<file path="config.mk">
export PLATFORM = asap7
export DESIGN_NAME = sw_result_collector
export DESIGN_NICKNAME = d
export VERILOG_FILES = /design/src/rtl/sw_result_collector.sv
export SDC_FILE = /design/constraint.sdc
export NUM_CORES = 1
export LEC_CHECK = 0
export BUFFER_PORTS_ARGS = -buffer_cell BUFx4_ASAP7_75t_R
export CORE_UTILIZATION = 56
export CORNER = BC
export CTS_BUF_LIST = BUFx16f_ASAP7_75t_R
export DETAILED_ROUTE_END_ITERATION = 8
export PLACE_DENSITY = 0.83
export SYNTH_ARGS = -nofsm -noshare
export SYNTH_HDL_FRONTEND = slang
export SYNTH_SLANG_ARGS = --single-unit
export TNS_END_PERCENT = 5
</file>
<file path="constraint.sdc">
# times in ps, capacitances in fF
create_clock -name clk -period 1160 [get_ports clk]
set_input_delay 232 -clock clk [delete_from_list [all_inputs] [get_ports clk]]
set_output_delay 232 -clock clk [all_outputs]
set_load 2 [all_outputs]
</file>
<file path="src/rtl/sw_result_collector.sv">
// Reduces the per-target Smith-Waterman score stream to one summary record per query
// (best score, its index, target count, hit count) and queues records for the host.
module sw_result_collector #(
    parameter int CALC_BIT = 16,
    parameter int CNT_BIT  = 16,
    parameter int QID_BIT  = 8,
    parameter int DEPTH    = 4
) (
    input  logic                      clk,
    input  logic                      rst_n,
    input  logic                      clear_i,
    input  logic [CALC_BIT-1:0]       threshold_i,
    input  logic [CALC_BIT-1:0]       result_i,
    input  logic                      valid_i,
    input  logic                      change_q_i,
    input  logic                      busy_i,
    output logic                      rec_valid_o,
    input  logic                      rec_ready_i,
    output logic [QID_BIT-1:0]        rec_qid_o,
    output logic [CALC_BIT-1:0]       rec_best_o,
    output logic [CNT_BIT-1:0]        rec_best_idx_o,
    output logic [CNT_BIT-1:0]        rec_count_o,
    output logic [CNT_BIT-1:0]        rec_hits_o,
    output logic [$clog2(DEPTH):0]    fill_o,
    output logic                      overflow_o
);

    localparam int AW    = $clog2(DEPTH);
    localparam int REC_W = QID_BIT + CALC_BIT + 3 * CNT_BIT;
    localparam logic [CNT_BIT-1:0] CNT_MAX   = '1;
    localparam logic [AW:0]        FULL_FILL = (AW + 1)'(DEPTH);

    // Running per-query state
    logic [CALC_BIT-1:0] best_q, best_d;
    logic [CNT_BIT-1:0]  best_idx_q, best_idx_d;
    logic [CNT_BIT-1:0]  cnt_q, cnt_d;
    logic [CNT_BIT-1:0]  hits_q, hits_d;
    logic [QID_BIT-1:0]  qid_q;
    logic                busy_q;
    logic                close;

    // FIFO state
    logic [REC_W-1:0]    mem_q [DEPTH];
    logic [AW:0]         wr_ptr_q, rd_ptr_q;
    logic                overflow_q;
    logic [AW:0]         fill;
    logic                full, pop, wr_en, drop;
    logic [REC_W-1:0]    push_rec, head_rec;

    // Running values with this cycle's beat folded in; these are both the
    // next running state and the record contents when the query closes.
    always_comb begin
        best_d     = best_q;
        best_idx_d = best_idx_q;
        cnt_d      = cnt_q;
        hits_d     = hits_q;
        if (valid_i) begin
            if (cnt_q != CNT_MAX) begin
                cnt_d = cnt_q + 1'b1;
            end
            if (result_i > best_q) begin
                best_d     = result_i;
                best_idx_d = cnt_q;
            end
            if ((result_i >= threshold_i) && (hits_q != CNT_MAX)) begin
                hits_d = hits_q + 1'b1;
            end
        end
    end

    // The busy-edge close counts a beat arriving in the same cycle as the fall.
    assign close    = change_q_i | (busy_q & ~busy_i & (cnt_d != '0));
    assign push_rec = {qid_q, best_d, best_idx_d, cnt_d, hits_d};

    always_ff @(posedge clk or negedge rst_n) begin
        if (!rst_n) begin
            best_q     <= '0;
            best_idx_q <= '0;
            cnt_q      <= '0;
            hits_q     <= '0;
            qid_q      <= '0;
            busy_q     <= 1'b0;
        end else begin
            busy_q <= busy_i;
            if (clear_i) begin
                best_q     <= '0;
                best_idx_q <= '0;
                cnt_q      <= '0;
                hits_q     <= '0;
                qid_q      <= '0;
            end else if (close) begin
                best_q     <= '0;
                best_idx_q <= '0;
                cnt_q      <= '0;
                hits_q     <= '0;
                qid_q      <= qid_q + 1'b1;
            end else begin
                best_q     <= best_d;
                best_idx_q <= best_idx_d;
                cnt_q      <= cnt_d;
                hits_q     <= hits_d;
            end
        end
    end

    // Record handshake: rec_valid_o high means the head record is on rec_*;
    // it is consumed on a rising edge where rec_valid_o & rec_ready_i, and the
    // rec_* outputs hold steady while rec_valid_o & ~rec_ready_i.
    assign fill        = wr_ptr_q - rd_ptr_q;
    assign full        = (fill == FULL_FILL);
    assign rec_valid_o = (fill != '0);
    assign pop         = rec_valid_o & rec_ready_i & ~clear_i;
    assign wr_en       = close & ~clear_i & (~full | pop);
    assign drop        = close & ~clear_i & full & ~pop;

    always_ff @(posedge clk or negedge rst_n) begin
        if (!rst_n) begin
            wr_ptr_q   <= '0;
            rd_ptr_q   <= '0;
            overflow_q <= 1'b0;
            for (int i = 0; i < DEPTH; i++) begin
                mem_q[i] <= '0;
            end
        end else if (clear_i) begin
            wr_ptr_q   <= '0;
            rd_ptr_q   <= '0;
            overflow_q <= 1'b0;
        end else begin
            if (wr_en) begin
                mem_q[wr_ptr_q[AW-1:0]] <= push_rec;
                wr_ptr_q                <= wr_ptr_q + 1'b1;
            end
            if (pop) begin
                rd_ptr_q <= rd_ptr_q + 1'b1;
            end
            if (drop) begin
                overflow_q <= 1'b1;
            end
        end
    end

    assign head_rec       = mem_q[rd_ptr_q[AW-1:0]];
    assign rec_qid_o      = head_rec[REC_W-1 -: QID_BIT];
    assign rec_best_o     = head_rec[3*CNT_BIT +: CALC_BIT];
    assign rec_best_idx_o = head_rec[2*CNT_BIT +: CNT_BIT];
    assign rec_count_o    = head_rec[CNT_BIT +: CNT_BIT];
    assign rec_hits_o     = head_rec[0 +: CNT_BIT];
    assign fill_o         = fill;
    assign overflow_o     = overflow_q;

endmodule

</file>
== Word level (Yosys, flattened, before mapping) ==
Cells that the tools add are included.

* Output and inout port bits: 77
* Register bits after elaboration: 368
* Bits of input ports: 39

* Bitwise gates (word level): 16
* Muxes and demuxes: 30
* Reductions and logical operators: 9
* $add $sub $neg: 6
* Magnitude comparators: 5
* Eq/ne operators: 3

{| class="wikitable"
|+ Operators by type and width
! cell !! number
|-
| 288-bit bitwise mux || 1
|-
| 16-bit 2-to-1 mux || 16
|-
| 72-bit 2-to-1 mux || 3
|-
| 72-bit binary-select mux with 2-bit select || 1
|-
| 72-bit demux with 2-bit select || 1
|-
| 16-bit by 1-bit adder with 16-bit output (second input constant) || 2
|-
| 16-bit inequality test (second input constant) || 2
|-
| 16-bit greater-or-equal comparator || 1
|-
| 16-bit greater-than comparator || 1
|-
| 8-bit 2-to-1 mux || 2
|-
| 16-bit nonzero test || 1
|-
| 3-bit 2-to-1 mux || 4
|-
| 8-bit by 1-bit adder with 8-bit output (second input constant) || 1
|-
| 1-bit bitwise AND || 8
|-
| 2-bit nonzero test || 4
|-
| 3-bit by 1-bit adder with 3-bit output (second input constant) || 2
|-
| 3-bit greater-or-equal comparator (second input constant) || 2
|-
| 2-bit NOT with 3-bit output || 2
|-
| 1-bit NOT || 4
|-
| 3-bit equality test (second input constant) || 1
|-
| 3-bit by 1-bit < comparator with 1-bit output (second input constant) || 1
|-
| 3-bit nonzero test || 1
|-
| 3-bit subtractor || 1
|-
| 1-bit logical AND || 2
|-
| other kinds (3) || 5
|}

== Depth between registers and ports, before layout ==
Gate-level depths: netlist of run 1.

* Word-level depth: 11
* Depth in mapped cells: 16
* Gate-level depth less buffers: 10

== Worst setup path before layout of run 1 ==
OpenSTA, ideal clock, no wires.

* Path type: in2reg
* From: input port valid_i
* To: register mem_q[147] (netlist bit)
* Stages: 12
* Library setup time: 14.7 ps
* Data arrival time: 487.7 ps
* Path slack: 657.6 ps
* Required time: 1,145.3 ps
* Cell sequence: INVx1 > BUFx2 > OR4x1 > OR3x1 > AO21x1 > OR5x1 > OA211x2 > BUFx12f > BUFx12f > BUFx12f > AOI21x1 > AO31x2

* Cells in the longest elaborated chain, start to end: 7
* Elaborated cells on any way between the ends: 9
* Classes of those cells: mux: 3; bitwise: 4; reduce/logical: 2

{| class="wikitable"
|+ Ends and longest elaborated chain
! what !! line !! RTL
|-
| start, declared || 14 || <nowiki>input logic valid_i,</nowiki>
|-
| 16-bit 2-to-1 mux || 57 || <nowiki>if (valid_i) begin</nowiki>
|-
| 16-bit nonzero test || 72 || <nowiki>assign close = change_q_i | (busy_q & ~busy_i & (cnt_d != '0));</nowiki>
|-
| 1-bit bitwise AND || 72 ||
|-
| 1-bit OR || 72 ||
|-
| 1-bit bitwise AND (2 in a row) || 113 || <nowiki>assign wr_en = close & ~clear_i & (~full | pop);</nowiki>
|-
| 2-bit AND reduction (no line) || - ||
|-
| end signal, assigned by index || 130 || <nowiki>mem_q[wr_ptr_q[AW-1:0]] <= push_rec;</nowiki>
|-
| end, declared || 43 || <nowiki>logic [REC_W-1:0] mem_q [DEPTH];</nowiki>
|}

Several ways; a longest one is shown, not always the timed one.
A chain may end at the register's enable or synchronous reset.

== Worst setup path in the final report of run 1 ==
* From: input port valid_i
* To: register mem_q[221] (netlist bit)

The elaborated chain is that of the path after synthesis.

==> flow_summary.yaml, run 1 <==
critical_path:
  cp-start-kind: "input port"
  r2r-start: "cnt_q[4]"
  r2r_setup_slack_ps: 532
  r2r_cells: 10
  required_ps: 1212
  endpoint: "mem_q[221]"
  endpoint_kind: "flop"
  r2r_end: "mem_q[221]"
  crit_type: "input port to flop"
  critPathLaunch: "valid_i"
  critPathMaxFanout: 157
  crit_arrival_ps: 803
logic_synthesis:
  yosysWarnings: 1
  ys.flop_type: "DFFASRHQNx1"
  syn_inst: 2113
  synthArstFlopShare: 1.000
  post_synth_num_cell_types: 41
  synthTopCellsByArea: "DFFASRHQNx1, AOI21x1, AND3x1"
  yosys.area.top_type: "DFFASRHQNx1"
  synth.cell_area_um2: 312.2
  ys_seq_elements: 368
  avgSynthCellArea_um2: 0.1478
  yosysTopAreaCellShare: 0.4468
  ys_seq_area_frac: 0.4468
drt:
  dr.pass1.iters: 4
  wire_per_inst_um: 2.628
  drcViolationCount: 0
  first_iter_violations: 599
  vias: 22100
  drtAntennaViolNets: 0
  totalWireLength_um: 6952
  viasPerCell: 8.356
hold_path:
  min_path_type: "flop to flop"
die:
  start_util: 0.5645
  die_w_um: 25.61
  core_area_um2: 553.0
  io_pins: 116
  num_rows: 87
  dieArea_um2: 656.0
  die_h_um: 25.61
timing:
  setup_viol: 0
  slew_viol_final: 0
  tightest_slew_ps: 280.3
  max_freq_mhz: 1331
  fin_tns_setup_ps: 0
  finClkSkew_ps: 7.893
  rsz0062_at_grt: "false"
  period_share: 0.6478
  hold_viol: 0
  slew_headroom: 0.1242
  fin_crit_ps: 751.4
cts:
  cts_resized: 0
  insertion_delay_ps: 60
  cts_setup_buffers: 0
  cts_made_buffers: 20
  clockRootBuffer: "BUFx16f"
  htreeDepth: 1
  clk_pin_slew_ps: 14
  cts.hold.buffers_added: 0
  tritoncts: "done"
  cts_max_path_buffers: 3
  numClockSinks: 368
global_route:
  grtUsageTotal: 0.1269
  grt_pass1_wl_um: 10810
  use_m3: 0.2792
  use_m4: 0.02092
  grt_pass1_vias: 20180
  gr-total-overflow: 0
  m2_usage: 0.2997
  grt-busiest-layer: "M2"
  grt_max_degree: 177
pwr:
  powerDensity_nw_per_um2: 6138
  total_leakage_power_nw: 166.4
  peakVddDrop_mv: 2.144
finish:
  fillers: 2632
  final_util: 0.6132
  diodes: 0
  num-nets-final: 2499
  areaGrowthSynthToFinish_pct: 8.625
  layout_common_cells: "DFFASRHQNx1, TIEHIx1, AND3x1"
  final_layout_size_suffix_gt1_frac: 0.1938
placed_design:
  hpwlAfterDp_um: 4354
  numPortBuffers: 115
  place_congestion: 0.5962
run:
  cap_violations: 0
run_status:
  status: "completed"
-- cells in the mapped netlist (2+ instances only) --
master / n
OR4x1: 17
AO22x1: 36
BUFx6f: 11
AOI21x1: 263
AO32x1: 2
MAJx2: 6
NAND2x1: 100
OAI22x1: 4
NOR2x1: 71
AO221x1: 3
AND4x1: 6
AND5x1: 5
AND3x1: 303
AND2x2: 21
OR2x2: 78
NOR3x1: 2
XNOR2x2: 21
BUFx2: 122
BUFx4f: 8
BUFx12f: 8
AO21x1: 143
OR5x1: 6
INVx1: 147
AND2x4: 4
OA211x2: 88
AOI22x1: 5
XOR2x2: 13
NAND2x2: 4
BUFx3: 31
OR3x1: 53
AO31x2: 41
DFFASRHQNx1: 368
OA21x2: 32
OAI21x1: 84
-- area by class of cell --
type / instances / area, µm² / share of cell area
Sequential cell: 368 / 139.5 / 0.4113
Clock buffer: 21 / 6.736 / 0.01986
Clock inverter: 13 / 0.6853 / 0.002021
Tap cell: 174 / 5.074 / 0.01496
Timing Repair Buffer: 137 / 14.49 / 0.04273
Tie cell: 368 / 16.10 / 0.04746
Multi-Input combinational cell: 1417 / 150.1 / 0.4426
Inverter: 147 / 6.444 / 0.01900
-- state kept, by name, indices dropped and copies added, names as in the netlist --
name        count
overflow_o      1
qid_q           8
hits_q         16
mem_q         288
cnt_q          16
wr_ptr_q        3
busy_q          1
rd_ptr_q        3
best_idx_q     16
best_q         16
-- critical path, cell delays in order --
cell	delay [ps]
BUFx4	17
INVx1	40
OR4x1	49
OR3x1	28
AO221x1	23
OR5x1	36
OA211x2	59
BUFx6f	41
BUFx6f	60
AND2x4	59
AO31x2	19
-- routing by layer --
layer / routed length [µm] / share of wire / vias up
M6: 0 / 0 / 0
M1: - / - / 7681
M7: 0 / 0 / -
M2: 2131 / 0.31 / 12360
M5: 147 / 0.021 / 2
M4: 982 / 0.14 / 153
M3: 3689 / 0.53 / 1907
-- cell families after synthesis --
| kind of cell | after synthesis | share of synthesized area |
|---|---|---|
| fa+ha+maj | 7 | 0.003175 |
| simple gates | 672 | 0.1927 |
| compound gates | 704 | 0.2671 |
| other cells | 1 | 0.0001401 |
| xor+xnor | 34 | 0.01747 |
| flops | 368 | 0.4468 |
| buf+inv | 327 | 0.07262 |
-- power breakdown --
part | internal (mW) | leakage [nW] | switching (mW)
clock network | 0.168 | 7.19 | 0.165
registers | 0.699 | 42.6 | 0.156
logic | 0.447 | 117 | 0.446
-- worst min path at each step --
stage | startpoint | endpoint | slack, ps | cells after the start
2_1_floorplan | mem_q[209] | mem_q[209] | 37 | 1
3_3_place_gp | mem_q[209] | mem_q[209] | 38 | 1
3_5_place_dp | mem_q[174] | mem_q[174] | 39 | 1
4_1_cts | mem_q[174] | mem_q[174] | 39 | 1
5_1_grt | mem_q[66] | mem_q[66] | 40 | 1
6_report | mem_q[202] | mem_q[202] | 39 | 1
-- metrics by stage --
step | total power [mW] | hold slack [ps] | instance area (µm²) | worst slack (ps) | cells
floorplan | 1.525 | 36.88 | 328.3 | 657.6 | 2480
global route | 2.142 | 40.04 | 339.1 | 403.0 | 2645
finish | 2.082 | 38.94 | 339.1 | 408.6 | 2645
CTS | 2.079 | 39.16 | 338.7 | 481.8 | 2644
global placement | 1.734 | 37.94 | 331.1 | 428.9 | 2609
detailed placement | 1.753 | 38.98 | 331.3 | 420.6 | 2610
Power figures use the tool's default switching activity.
==> inputs of run 2 (changes only) <==
- ABC_AREA: not set -> 1
- clock period: 1160 -> 770 ps (I/O delays scaled with it)
==> flow_summary.yaml, run 2 <==
logic_synthesis:
  avgSynthCellArea_um2: 0.1430
  synth.cell_area_um2: 364.3
  yosysTopAreaCellShare: 0.3830
  yosysMostFrequentCell: "INVx1"
  ys_seq_elements: 368
  syn_inst: 2547
  synthArstFlopShare: 1.000
  ys.flop_type: "DFFASRHQNx1"
  yosys.area.top_type: "DFFASRHQNx1"
  yosysWarnings: 1
  ys_top_cells_by_count: "INVx1, DFFASRHQNx1, NAND3x1, OAI21x1, NAND2x1"
  post_synth_num_cell_types: 33
  ys_seq_area_frac: 0.3830
  synthTopCellsByArea: "DFFASRHQNx1, NAND3x1, OAI21x1"
finish:
  diodes: 0
  largest_register: "mem_q"
  final_util: 0.6123
  regArea_um2: 139.5
  num-nets-final: 2947
  areaGrowthSynthToFinish_pct: 8.509
  finish.instance_area_um2: 395.3
  final_layout_size_suffix_gt1_frac: 0.2059
  multiInputGateArea_um2: 190.1
  final_common_cell: "INVx1"
  final-instance-count-excl-fill: 3155
  largest_reg_flops: 288
  fillers: 3084
  layout_common_cells: "INVx1, DFFASRHQNx1, TIEHIx1"
placed_design:
  place_congestion: 0.5726
  numPortBuffers: 115
  place_inst: 3120
  hpwlAfterDp_um: 4795
  placed_area_um2: 387.4
timing:
  finClkSkew_ps: 7.316
  slew_headroom: 0.2035
  setup_viol: 0
  period_share: 0.8040
  max_freq_mhz: 1615
  fin_crit_ps: 619.1
  hold_viol: 0
  slew_viol_final: 0
  tightest_slew_ps: 254.9
  fin_tns_setup_ps: 0
  rsz0062_at_grt: "false"
pwr:
  total_leakage_power_nw: 194.8
  peakVddDrop_mv: 3.706
  finalPower_mw: 2.528
  powerDensity_nw_per_um2: 6395
global_route:
  grt_pass1_vias: 22140
  gr-total-overflow: 0
  grt_max_degree: 121
  grtUsageTotal: 0.1177
  grt_pass1_wl_um: 11760
drt:
  wl_m3_um: 3919
  wl_m2_um: 2446
  vias: 23740
  m4WireLength_um: 980
  viasPerCell: 7.524
  dr.pass1.iters: 4
  first_iter_violations: 611
  wire_per_inst_um: 2.364
  drtAntennaViolNets: 0
  drcViolationCount: 0
  totalWireLength_um: 7459
cts:
  cts.hold.buffers_added: 0
  insertion_delay_ps: 61
  tritoncts: "done"
  cts_max_path_buffers: 3
  cts_setup_buffers: 0
  numClockSinks: 368
  htreeDepth: 1
  cts_made_buffers: 20
  clockRootBuffer: "BUFx16f"
  clk_pin_slew_ps: 18
  cts_resized: 0
critical_path:
  cp_cell_sequence: "INVx2, NOR2x2, AO221x1, BUFx4"
  endpoint_kind: "output port"
  cpPeakStageDelay_ps: 112
  critPathMaxFanout: 72
  crit_arrival_ps: 465
  required_ps: 616
  crit_type: "flop to output port"
  cpMaxStageDelayCell: "NOR2x2"
  cp-start-kind: "flop"
run_status:
  status: "completed"
die:
  dieArea_um2: 756.5
  core_area_um2: 645.5
  io_pins: 116
  num_rows: 94
  die_h_um: 27.50
  start_util: 0.5643
  die_w_um: 27.50
hold_path:
  min_path_type: "flop to flop"
run:
  cap_violations: 0
-- run 2: changes by cell type after synthesis, sizes merged, moves of 222 or more --
| cell | previous run | this run |
|---|---|---|
| NAND3 | 1 | 326 |
| NAND2 | 104 | 393 |
| AND3 | 303 | 19 |
| INV | 147 | 398 |
| OAI21 | 84 | 309 |
| AOI21 | 263 | 41 |
-- run 2: where the power goes --
part           total (mW)  internal [mW]  leakage, nW  switching, mW
combinational        1.41          0.545          150          0.868
clock               0.514          0.255         7.35          0.259
sequential          0.600          0.561         37.3         0.0382
total                2.53           1.36          195           1.17
-- run 2: critical path: cells and delay by family (launching register included) --
kind | cells | cell delay, ps
and+or+nand+nor | 1 | 112
buffers and inverters | 2 | 107
DFF | 1 | 92
AOI/OAI and AO/OA | 1 | 54
-- run 2: path summary, 6_finish.rpt --
| check | start | to | slack [ps] | cells past startpoint |
|---|---|---|---|---|
| max in group asynchronous | rst_n | mem_q[250] | 482 | 3 |
| hold reg to reg | overflow_o | overflow_o | 40 | 1 |
| min in group asynchronous | rst_n | mem_q[54] | 96 | 1 |
| hold / removal | overflow_o | overflow_o | 40 | 1 |
| setup reg to reg | rd_ptr_q[0] | wr_ptr_q[1] | 240 | 11 |
| setup / recovery | rd_ptr_q[0] | rec_best_idx_o[6] | 151 | 4 |
-- run 2: per-layer routing --
| metal | GRT usage | part of all wire |
|---|---|---|
| M7 | 0 | 0 |
| M6 | 0 | 0 |
| M5 | 0.01324 | 0.015 |
| M4 | 0.02004 | 0.13 |
| M3 | 0.2536 | 0.53 |
| M2 | 0.2856 | 0.33 |
-- run 2: kinds of logic after synthesis --
logic type,Yosys count,synth area share
AND/OR/NAND/NOR,930,0.3075
flip-flops,368,0.3830
XOR/XNOR,35,0.01541
other,1,0.0001201
adder cells (fa/ha/maj),10,0.003802
buffers and inverters,588,0.09614
AO/OA/AOI/OAI,615,0.1940
-- run 2: layout make-up --
cell class | count | area share
Clock buffer | 21 | 0.01704
Inverter | 398 | 0.04449
Sequential cell | 368 | 0.3529
Tap cell | 236 | 0.01741
Tie cell | 368 | 0.04072
Multi-Input combinational cell | 1590 | 0.4810
Clock inverter | 13 | 0.002103
Timing Repair Buffer | 161 | 0.04434
-- run 2: metrics by stage --
step	setup slack [ps]	hold slack, ps
2_1_floorplan	357.3	38.32
3_3_place_gp	216.1	39.58
3_5_place_dp	209.8	39.97
4_1_cts	163.2	40.15
5_1_grt	141.7	41.17
6_report	150.9	39.80
==> inputs of run 3 (changes only) <==
- ABC_AREA: 1 -> 0
- clock period: 770 -> 640 ps (I/O delays scaled with it)
==> flow_summary.yaml, run 3 (synthesis results as in run 1) <==
placed_design:
  place_congestion: 0.5706
  placed_area_um2: 332.6
  hpwlAfterDp_um: 4409
  numPortBuffers: 115
  preCtsSetupSlack_ps: 116.8
  place_inst: 2618
critical_path:
  critPathLaunch: "rd_ptr_q[0]"
  cp-start-kind: "flop"
  crit_arrival_ps: 431
  r2r_cells: 9
  cpPeakStageDelay_ps: 70
  critPathMaxFanout: 118
  required_ps: 512
  cp_cell_sequence: "BUFx6f, BUFx6f, OA211x2, AO21x1, BUFx4"
  timing.critical_path.mode_cell: "BUFx6f"
  crit_type: "flop to output port"
  r2r_setup_slack_ps: 177
  endpoint_kind: "output port"
  cpMaxStageDelayCell: "OA211x2"
  r2r_end: "mem_q[151]"
  r2r-start: "cnt_q[2]"
timing:
  hold_viol: 0
  slew_viol_final: 27
  max_freq_mhz: 1789
  tightest_slew_ps: 335.5
  finClkSkew_ps: 6.861
  setup_viol: 0
  fin_crit_ps: 559.0
  setup_ws_ps: 80.95
  slew_headroom: -0.04830
  rsz0062_at_grt: "false"
  timing.hold.ws_ps: 38.93
  period_share: 0.8735
  fin_tns_setup_ps: 0
drt:
  totalWireLength_um: 6966
  first_iter_violations: 567
  drcViolationCount: 0
  dr.pass1.iters: 4
  drtAntennaViolNets: 0
  viasPerCell: 8.415
  vias: 22340
  wire_per_inst_um: 2.624
finish:
  regArea_um2: 139.5
  fillers: 2646
  multiInputGateArea_um2: 150.1
  largest_register: "mem_q"
  final_layout_size_suffix_gt1_frac: 0.1983
  diodes: 0
  num-nets-final: 2507
  final_util: 0.6163
  final-instance-count-excl-fill: 2655
  finish.instance_area_um2: 340.9
  areaGrowthSynthToFinish_pct: 9.176
  layout_common_cells: "DFFASRHQNx1, TIEHIx1, AND3x1"
  largest_reg_flops: 288
hold_path:
  min_from: "mem_q[209]"
  min_delay_path_depth: 1
  holdPathEnd: "mem_q[209]"
  min_path_type: "flop to flop"
die:
  die_h_um: 25.61
  io_pins: 116
  num_rows: 87
  start_util: 0.5645
  die_w_um: 25.61
  core_area_um2: 553.0
  dieArea_um2: 656.0
cts:
  insertion_delay_ps: 60
  cts_setup_buffers: 0
  tritoncts: "done"
  clockRootBuffer: "BUFx16f"
  cts.hold.buffers_added: 0
  cts_max_path_buffers: 3
  cts_made_buffers: 20
  numClockSinks: 368
  htreeDepth: 1
  cts_resized: 0
  clk_pin_slew_ps: 14
run_status:
  status: "finished with violations"
  violations: "slew limit"
pwr:
  total_leakage_power_nw: 168.5
  peakVddDrop_mv: 5.300
  powerDensity_nw_per_um2: 11150
  finalPower_mw: 3.799
run:
  cap_violations: 0
global_route:
  gr-total-overflow: 0
  grt_pass1_wl_um: 10830
  grt_max_degree: 129
  grtUsageTotal: 0.1271
  grt_pass1_vias: 20130
==> run 3: changes by cell type in the layout (fill, tap and decap cells not counted), sizes merged, moves of 60 or more <==
| cell | before | now |
|---|---|---|
| AND2 | 85 | 25 |
| AND3 | 19 | 303 |
| AO21 | 38 | 143 |
| AO221 | 72 | 3 |
| AOI21 | 41 | 263 |
| INV | 411 | 161 |
| NAND2 | 393 | 104 |
| NAND3 | 326 | 1 |
| OA21 | 149 | 32 |
| OA211 | 1 | 88 |
| OAI21 | 309 | 84 |
| OR2 | 5 | 78 |
==> run 3: worst max-delay path by stage <==
stage                        end  slack (ps)  cells past startpoint
6_report           rec_best_o[2]          81                      5
5_1_grt        rec_best_idx_o[4]         103                      5
4_1_cts            rec_best_o[7]         146                      5
3_5_place_dp          mem_q[146]         117                     10
3_3_place_gp         wr_ptr_q[1]         122                     10
2_1_floorplan         mem_q[147]         242                     12
==> run 3: area by class of cell <==
cell class,instances,area share
multi-input combinational,1417,0.4404
sequential,368,0.4093
tie,368,0.04722
tap,174,0.01489
clock buffer,21,0.01976
inverter,147,0.01891
timing repair buffer,145,0.04594
clock inverter,15,0.003636
==> run 3: critical path: cells and delay by family (launching register included) <==
kind            cells  cell delay (ps)
compound gates      2               89
buf+inv             3              100
flops               1               49
==> run 3: report_power, final <==
part,leakage (nW),internal (mW),switching (mW)
Sequential,42.6,1.27,0.289
Clock,7.56,0.310,0.313
Combinational,118,0.816,0.805
Total,168,2.39,1.41
==> run 3: per-layer routing <==
metal  global-route usage  vias up  wire, µm
M1                      -     7699         -
M2                 0.3050    12480      2127
M3                 0.2734     2008      3620
M4                0.02371      153      1079
M5                0.01751        2       137
M6                      0        0         0
M7                      0        -         0
